$ cat src/rtl/push_button_conditioner.sv
// push_button_conditioner: conditions raw push buttons into clean debounced levels plus
// one-cycle press and release pulses. Each button has its own 2-flop synchroniser and its
// own debounce counter; buttons never interact.
// Optional feature: define PUSH_AUTOREPEAT_EN to add per-button auto-repeat press pulses
// while a button stays held (REPEAT_DELAY to the first repeat, then every REPEAT_RATE).
module push_button_conditioner #(
  parameter int unsigned N_BTN           = 5,
  parameter int unsigned DEBOUNCE_CYCLES = 65536,
  parameter int unsigned REPEAT_DELAY    = 2**24,
  parameter int unsigned REPEAT_RATE     = 2**22
) (
  input  logic             clk_osc,
  input  logic             reset,
  input  logic [N_BTN-1:0] push,
  output logic [N_BTN-1:0] push_level,
  output logic [N_BTN-1:0] push_pulse,
  output logic [N_BTN-1:0] push_release
);

  localparam int unsigned CntW = (DEBOUNCE_CYCLES > 2) ? $clog2(DEBOUNCE_CYCLES) : 1;
  localparam logic [CntW-1:0] CntLast = CntW'(DEBOUNCE_CYCLES - 1);

  logic [N_BTN-1:0] sync1_q, sync2_q;
  logic [N_BTN-1:0] stable_q;
  logic [N_BTN-1:0] pulse_q, release_q;
  logic [CntW-1:0]  cnt_q [N_BTN];

  logic [N_BTN-1:0] accept, rise, fall;
  logic [N_BTN-1:0] rpt_fire;

  // A level change is accepted on the cycle the mismatch run reaches its full length.
  always_comb begin
    accept = '0;
    for (int i = 0; i < N_BTN; i++) begin
      accept[i] = (sync2_q[i] != stable_q[i]) && (cnt_q[i] == CntLast);
    end
    rise = accept & sync2_q;
    fall = accept & ~sync2_q;
  end

  // Synchroniser, debounce counters, accepted level and registered pulses.
  always_ff @(posedge clk_osc) begin
    if (reset) begin
      sync1_q   <= '0;
      sync2_q   <= '0;
      stable_q  <= '0;
      pulse_q   <= '0;
      release_q <= '0;
      for (int i = 0; i < N_BTN; i++) begin
        cnt_q[i] <= '0;
      end
    end else begin
      sync1_q <= push;
      sync2_q <= sync1_q;
      for (int i = 0; i < N_BTN; i++) begin
        if (sync2_q[i] == stable_q[i]) begin
          // Any agreeing sample discards a partial run.
          cnt_q[i] <= '0;
        end else if (cnt_q[i] == CntLast) begin
          stable_q[i] <= sync2_q[i];
          cnt_q[i]    <= '0;
        end else begin
          cnt_q[i] <= cnt_q[i] + 1'b1;
        end
      end
      pulse_q   <= rise | rpt_fire;
      release_q <= fall;
    end
  end

`ifdef PUSH_AUTOREPEAT_EN
  localparam int unsigned RptMax = (REPEAT_DELAY > REPEAT_RATE) ? REPEAT_DELAY : REPEAT_RATE;
  localparam int unsigned RptW   = (RptMax > 2) ? $clog2(RptMax) : 1;
  localparam logic [RptW-1:0] DelayLast = RptW'(REPEAT_DELAY - 1);
  localparam logic [RptW-1:0] RateLast  = RptW'(REPEAT_RATE - 1);

  logic [RptW-1:0]  rpt_cnt_q [N_BTN];
  logic [N_BTN-1:0] rpt_phase_q;  // 0: waiting for first repeat, 1: steady repeat rate

  // Repeat fires while held; a release accepted this cycle suppresses it.
  always_comb begin
    rpt_fire = '0;
    for (int i = 0; i < N_BTN; i++) begin
      rpt_fire[i] = stable_q[i] && !fall[i] &&
                    (rpt_cnt_q[i] == (rpt_phase_q[i] ? RateLast : DelayLast));
    end
  end

  // Repeat timers count only while the accepted level is high.
  always_ff @(posedge clk_osc) begin
    if (reset) begin
      rpt_phase_q <= '0;
      for (int i = 0; i < N_BTN; i++) begin
        rpt_cnt_q[i] <= '0;
      end
    end else begin
      for (int i = 0; i < N_BTN; i++) begin
        if (!stable_q[i] || fall[i]) begin
          rpt_cnt_q[i]   <= '0;
          rpt_phase_q[i] <= 1'b0;
        end else if (rpt_fire[i]) begin
          rpt_cnt_q[i]   <= '0;
          rpt_phase_q[i] <= 1'b1;
        end else begin
          rpt_cnt_q[i] <= rpt_cnt_q[i] + 1'b1;
        end
      end
    end
  end
`else
  assign rpt_fire = '0;
`endif

  assign push_level   = stable_q;
  assign push_pulse   = pulse_q;
  assign push_release = release_q;

endmodule
$ cat config.mk
export PLATFORM = ihp-sg13g2
export DESIGN_NAME = push_button_conditioner
export DESIGN_NICKNAME = d
export VERILOG_FILES = /design/src/rtl/push_button_conditioner.sv
export SDC_FILE = /design/constraint.sdc
export NUM_CORES = 1
export LEC_CHECK = 0
export BUFFER_PORTS_ARGS = -buffer_cell sg13g2_buf_2
export CORE_UTILIZATION = 64
export DETAILED_ROUTE_END_ITERATION = 7
export GPL_TIMING_DRIVEN = 0
export PLACE_DENSITY = 0.86
export SKIP_LAST_GASP = 1
export SLEW_MARGIN = 0
export SYNTH_ARGS = -nofsm -noshare
export SYNTH_HDL_FRONTEND = slang
export SYNTH_SLANG_ARGS = --single-unit
export TNS_END_PERCENT = 30
$ cat constraint.sdc
create_clock -name clk_osc -period 1.7 [get_ports clk_osc]
set_input_delay 0.255 -clock clk_osc [delete_from_list [all_inputs] [get_ports clk_osc]]
set_output_delay 0.255 -clock clk_osc [all_outputs]
set_load 0.03 [all_outputs]
==> results.py, run 1 <==
metrics = {
    "sta": {
        "drv_fanout": 1,
        "holdWs_ps": 71.76,
        "setup_viol": 0,
        "min_period_ps": 1481,
        "slew_viol_final": 0,
        "finalCritPeriodShare": 0.8709,
        "hold_viol_final": 0,
        "fmax_mhz": 675.4,
        "rsz0062_at_grt": "no",
        "setup_tns_ps": 0,
        "skew_ps": 5.052,
        "slew_headroom": 0.9104,
        "tightest_slew_ps": 224.6,
    },
    "pwr": {
        "p_leak_nw": 259.0,
        "power.density_nw_per_um2": 448.5,
        "ir_drop_mv": 6.568,
    },
    "layout": {
        "final_layout_size_suffix_gt1_frac": 0.09437,
        "post-route-util": 0.7592,
        "diodes": 0,
        "finalNetCount": 659,
        "syn_to_final_growth_pct": 16.17,
        "fin_area_sq_um": 10550,
    },
    "route": {
        "firstDrtPassIters": 4,
        "drtAntennaViolNets": 0,
        "totalWireLength_um": 13120,
        "drc": 0,
        "drtIter0Drc": 239,
        "dr_total_vias": 3743,
        "post_drt_via_cell_ratio": 5.697,
        "wire_per_inst_um": 19.96,
    },
    "synthesis": {
        "yosysUniqueCellTypes": 31,
        "synthCells": 495,
        "syn_avg_cell_area_sq_um": 18.34,
        "yosys.area.top_type_share": 0.5665,
        "synthFlopType": "dfrbpq_1",
        "yosysSeqAreaShare": 0.5665,
        "synth_warnings": 1,
        "synth_area_leaders": "dfrbpq_1, xnor2_1, nor2_1",
        "synth-seq-cells": 105,
        "post-synth-top-area-cell": "dfrbpq_1",
        "syn_area_sq_um": 9079,
    },
    "placed_design": {
        "gp_congestion": 0.4741,
        "port_buffers": 20,
        "dpl_cell_area_sq_um": 10120,
        "hpwlAfterDp_um": 10060,
    },
    "global_routing": {
        "grt_usage": 0.07783,
        "grt_pass1_wl_um": 21330,
        "grt_max_degree": 17,
        "grt_pass1_vias": 3643,
        "grt-ovfl-total": 0,
        "antenna_found_initial": 0,
    },
    "worst_setup_path": {
        "cp.depth": 9,
        "crit_type": "reg -> reg",
        "r2r_start": "cnt_q[4][0]",
        "cp-startpoint": "cnt_q[4][0]",
        "worst-path-buf-inv": 5,
        "end_kind": "flop",
        "path_cells": "nand4_1 -> buf_4 -> buf_1 -> or4_1 -> buf_4 -> buf_1 -> o21ai_1 -> buf_2 -> nor2_1",
        "max_stage_delay_ps": 230,
        "crit_family": "buffers and inverters",
        "worstPathArrival_ps": 1700,
        "reg2reg_depth": 9,
        "critPathRequiredTime_ps": 1920,
        "startpoint_type": "flop",
        "cp_max_fo": 8,
        "crit_path_top_delay_cell": "dfrbpq_1",
    },
    "clock_tree": {
        "htreeDepth": 4,
        "cts_made_buffers": 17,
        "cts_tree": "done",
        "post-cts-setup-buffer-count": 0,
        "cts_root_buffer": "buf_4",
        "clk_pin_slew_worst_paths_ps": 40,
        "cts_sinks": 105,
        "hold_buffers": 0,
        "clk_latency_ps": 340,
        "clock_path_buffers": 2,
        "cts_resized": 0,
    },
    "floorplan": {
        "die_h_um": 154.1,
        "die_w_um": 154.1,
        "die_area_sq_um": 23750,
        "design.core.area_sq_um": 13890,
        "tap_cells": 0,
        "io_pins": 22,
        "start_util": 0.6535,
        "rows": 31,
    },
    "hold_path": {
        "hold_path_depth": 2,
        "worstHoldStart": "push[3]",
        "hp-class": "in -> reg",
    },
    "run_status": {
        "violations": "fanout limit",
        "status": "finished with violations",
    },
    "job": {
        "max-cap-violations": 0,
    },
}
## flip-flops by register name, summed over array words and instances (netlist names)
| register | flops |
|---|---|
| sync2_q | 5 |
| push_release | 5 |
| push_level | 5 |
| push_pulse | 5 |
| sync1_q | 5 |
| cnt_q | 80 |
## logic make-up after synthesis
family,share of synthesized area
multiplexers,0.003997
XOR/XNOR,0.09432
AO/OA/AOI/OAI,0.04796
buffers and inverters,0.04816
other,0.0007994
flip-flops,0.5665
AND/OR/NAND/NOR,0.2382
## area by class of cell
| cell class | instances | area, sq um |
|---|---|---|
| multi-input cells | 335 | 3491 |
| tie cells | 105 | 762.0 |
| flip-flops and latches | 105 | 5144 |
| plain buffers | 33 | 323.0 |
| clock buffers | 17 | 391.9 |
| repair buffers | 34 | 283.0 |
| clock inverters | 7 | 38.10 |
| fillers | 579 | 3346 |
| inverters | 21 | 114.3 |
## per-stage QoR
| stage | worst slack [ps] | instances | total power [mW] |
|---|---|---|---|
| after detailed placement | 240.3 | 633 | 3.467 |
| after global placement | 514.3 | 619 | 3.461 |
| after floorplan | 592.4 | 599 | 3.448 |
| final | 219.4 | 657 | 4.731 |
| after global routing | 135.2 | 657 | 4.860 |
| after CTS | 222.5 | 657 | 4.754 |
## worst paths after layout
path / end / slack [ps]
worst max-delay path: cnt_q[4][3] / 220
worst max register to register: cnt_q[4][3] / 220
worst min-delay path: sync1_q[3] / 70
worst min register to register: sync2_q[3] / 260
## Yosys cell counts, types with 4 or more instances
| cell type | count |
|---|---|
| nand2b_1 | 5 |
| a21oi_1 | 18 |
| nor2b_1 | 12 |
| nor2_1 | 73 |
| nor3_1 | 13 |
| or3_1 | 13 |
| nand4_1 | 25 |
| buf_2 | 9 |
| nor4_2 | 6 |
| and4_1 | 7 |
| xor2_1 | 22 |
| nand3_1 | 19 |
| or2_1 | 6 |
| nand2_1 | 25 |
| buf_1 | 16 |
| buf_4 | 7 |
| o21ai_1 | 23 |
| xnor2_1 | 37 |
| inv_1 | 21 |
| dfrbpq_1 | 105 |
| nand3b_1 | 4 |
| a21o_1 | 5 |
| nor4_1 | 10 |
## placed cells by master, fill, tap and decap left out
master | Yosys | layout
a21o_1 | 5 | 5
a21oi_1 | 18 | 18
and2_1 | 3 | 3
and3_1 | 2 | 2
and4_1 | 7 | 7
buf_1 | 16 | 30
buf_2 | 9 | 29
buf_4 | 7 | 8
buf_8 | 1 | 17
dfrbpq_1 | 105 | 105
inv_1 | 21 | 28
mux2_1 | 2 | 2
nand2_1 | 25 | 25
nand2b_1 | 5 | 5
nand3_1 | 19 | 19
nand3b_1 | 4 | 4
nand4_1 | 25 | 25
nor2_1 | 73 | 73
nor2b_1 | 12 | 12
nor3_1 | 13 | 13
nor3_2 | 1 | 1
nor4_1 | 10 | 10
nor4_2 | 6 | 6
o21ai_1 | 23 | 23
or2_1 | 6 | 6
or2_2 | 1 | 1
or3_1 | 13 | 13
or4_1 | 3 | 3
tiehi | 1 | 105
xnor2_1 | 37 | 37
xor2_1 | 22 | 22
## per-layer routing
layer	part of all wire	GRT usage	vias to the layer above	wire length [um]
Metal4	0.035	0	0	457
Metal3	0.37	0.09729	112	4794
Metal5	0	0	-	0
Metal2	0.60	0.2306	1667	7864
Metal1	-	-	1964	-
## power by group
part | switching (mW) | internal [mW] | total, mW
sequential | 0.00512 | 3.35 | 3.36
clock | 0.573 | 0.722 | 1.30
combinational | 0.0566 | 0.0220 | 0.0787
total | 0.635 | 4.10 | 4.73
No activity file was read; power rests on OpenSTA's default activity.
==> run 2: changes to the inputs <==
--- a/config.mk
+++ b/config.mk
@@ -6,6 +6,8 @@
 export NUM_CORES = 1
 export LEC_CHECK = 0
 export BUFFER_PORTS_ARGS = -buffer_cell sg13g2_buf_2
+export CORE_ASPECT_RATIO = 0.8
+export CORE_MARGIN = 18
 export CORE_UTILIZATION = 64
 export DETAILED_ROUTE_END_ITERATION = 7
 export GPL_TIMING_DRIVEN = 0
==> results.py, run 2 (synthesis results as in run 1) <==
metrics = {
    "layout": {
        "layout_common_cells": "dfrbpq_1, tiehi, nor2_1, xnor2_1, buf_1",
        "finalNetCount": 659,
        "final_layout_size_suffix_gt1_frac": 0.09437,
        "largest_reg_flops": 80,
        "syn_to_final_growth_pct": 16.17,
        "diodes": 0,
        "top_register": "cnt_q",
        "nFillCells": 551,
    },
    "placed_design": {
        "gp_congestion": 0.4798,
        "port_buffers": 20,
        "hpwlAfterDp_um": 9647,
    },
    "clock_tree": {
        "cts_resized": 0,
        "clk_latency_ps": 330,
        "cts_tree": "done",
        "post-cts-setup-buffer-count": 0,
        "hold_buffers": 0,
        "clk_pin_slew_worst_paths_ps": 40,
        "clock_path_buffers": 2,
        "cts_root_buffer": "buf_4",
        "htreeDepth": 4,
        "cts_sinks": 105,
        "cts_made_buffers": 17,
    },
    "floorplan": {
        "die_w_um": 169.2,
        "start_util": 0.6715,
        "rows": 27,
        "die_h_um": 142.5,
        "io_pins": 22,
        "tap_cells": 0,
        "die_area_sq_um": 24110,
        "design.core.area_sq_um": 13520,
    },
    "sta": {
        "drv_fanout": 1,
        "slew_headroom": 0.9034,
        "fmax_mhz": 672.1,
        "skew_ps": 4.081,
        "finalCritPeriodShare": 0.8752,
        "slew_viol_final": 0,
        "setup_tns_ps": 0,
        "min_period_ps": 1488,
        "holdWs_ps": 74.87,
        "tightest_slew_ps": 242.2,
        "setup_viol": 0,
        "rsz0062_at_grt": "no",
        "hold_viol_final": 0,
    },
    "pwr": {
        "power.density_nw_per_um2": 448.2,
        "comb_power_share": 0.016,
        "ir_drop_mv": 3.082,
        "switching_power_mw": 0.6317,
        "p_leak_nw": 238.0,
        "p_seq_frac": 0.710,
        "internal_power_mw": 4.096,
        "power_mw": 4.728,
        "p_clk_frac": 0.274,
        "swShare": 0.1336,
    },
    "route": {
        "dr_total_vias": 3563,
        "post_drt_via_cell_ratio": 5.423,
        "wire_per_inst_um": 19.03,
        "totalWireLength_um": 12500,
        "firstDrtPassIters": 4,
        "drc": 0,
        "drtAntennaViolNets": 0,
        "drtIter0Drc": 218,
    },
    "hold_path": {
        "hold_path_depth": 2,
        "hp-class": "in -> reg",
    },
    "global_routing": {
        "grt_usage": 0.07518,
        "grt-ovfl-total": 0,
        "antenna_found_initial": 0,
        "grt_pass1_wl_um": 20920,
        "grt_max_degree": 17,
        "grt_pass1_vias": 3628,
    },
    "run_status": {
        "status": "finished with violations",
        "violations": "fanout limit",
    },
    "worst_setup_path": {
        "worstPathArrival_ps": 1710,
        "cp_max_fo": 8,
        "reg2reg_depth": 9,
        "crit_type": "reg -> reg",
        "critPathRequiredTime_ps": 1920,
        "startpoint_type": "flop",
        "end_kind": "flop",
    },
    "job": {
        "max-cap-violations": 0,
    },
}
-- run 2: path summary, 6_finish.rpt --
path / slack, ps / start / end
hold / removal: 70 / push[0] / sync1_q[0]
setup reg to reg: 210 / cnt_q[4][1] / cnt_q[4][1]
hold reg to reg: 260 / sync1_q[4] / sync2_q[4]
setup / recovery: 210 / cnt_q[4][1] / cnt_q[4][1]
-- run 2: final cells by class --
cell class | instances | area [sq um] | area share
flip-flops and latches | 105 | 5144 | 0.4877
multi-input cells | 335 | 3491 | 0.3310
clock buffers | 17 | 391.9 | 0.03716
plain buffers | 33 | 323.0 | 0.03062
clock inverters | 7 | 38.10 | 0.003613
tie cells | 105 | 762.0 | 0.07225
inverters | 21 | 114.3 | 0.01084
repair buffers | 34 | 283.0 | 0.02684
-- run 2: power by group through the flow --
stage | registers, mW | logic, mW | clock network (mW)
2_1_floorplan | 3.39 | 0.0552 | 0
3_3_place_gp | 3.39 | 0.0666 | 0
3_5_place_dp | 3.39 | 0.0719 | 0
4_1_cts | 3.36 | 0.0722 | 1.33
5_1_grt | 3.35 | 0.0881 | 1.42
6_report | 3.36 | 0.0763 | 1.29
-- run 2: routing by layer --
layer / share of wire / up-vias / wire (um) / GRT usage
Metal5: 0 / - / 0 / 0
Metal4: 0.033 / 0 / 412 / 0.001359
Metal3: 0.41 / 70 / 5081 / 0.1098
Metal2: 0.56 / 1533 / 7007 / 0.2020
Metal1: - / 1960 / - / -
-- run 2: critical path: stages, from the launching register on --
cell	delay [ps]
dfrbpq_1	230
nand4_1	130
buf_4	110
buf_1	130
or4_1	240
buf_4	80
buf_1	140
o21ai_1	120
buf_2	140
nor2_1	60
-- run 2: per-stage QoR --
stage | worst slack (ps) | std cells | cell area, sq um | util
after global routing | 62.79 | 657 | 10550 | 0.7801
after detailed placement | 216.8 | 633 | 10120 | 0.7483
after floorplan | 592.4 | 599 | 9834 | -
after CTS | 186.9 | 657 | 10550 | 0.7801
after global placement | 485.9 | 619 | 10020 | 0.7407
final | 212.1 | 657 | 10550 | 0.7801
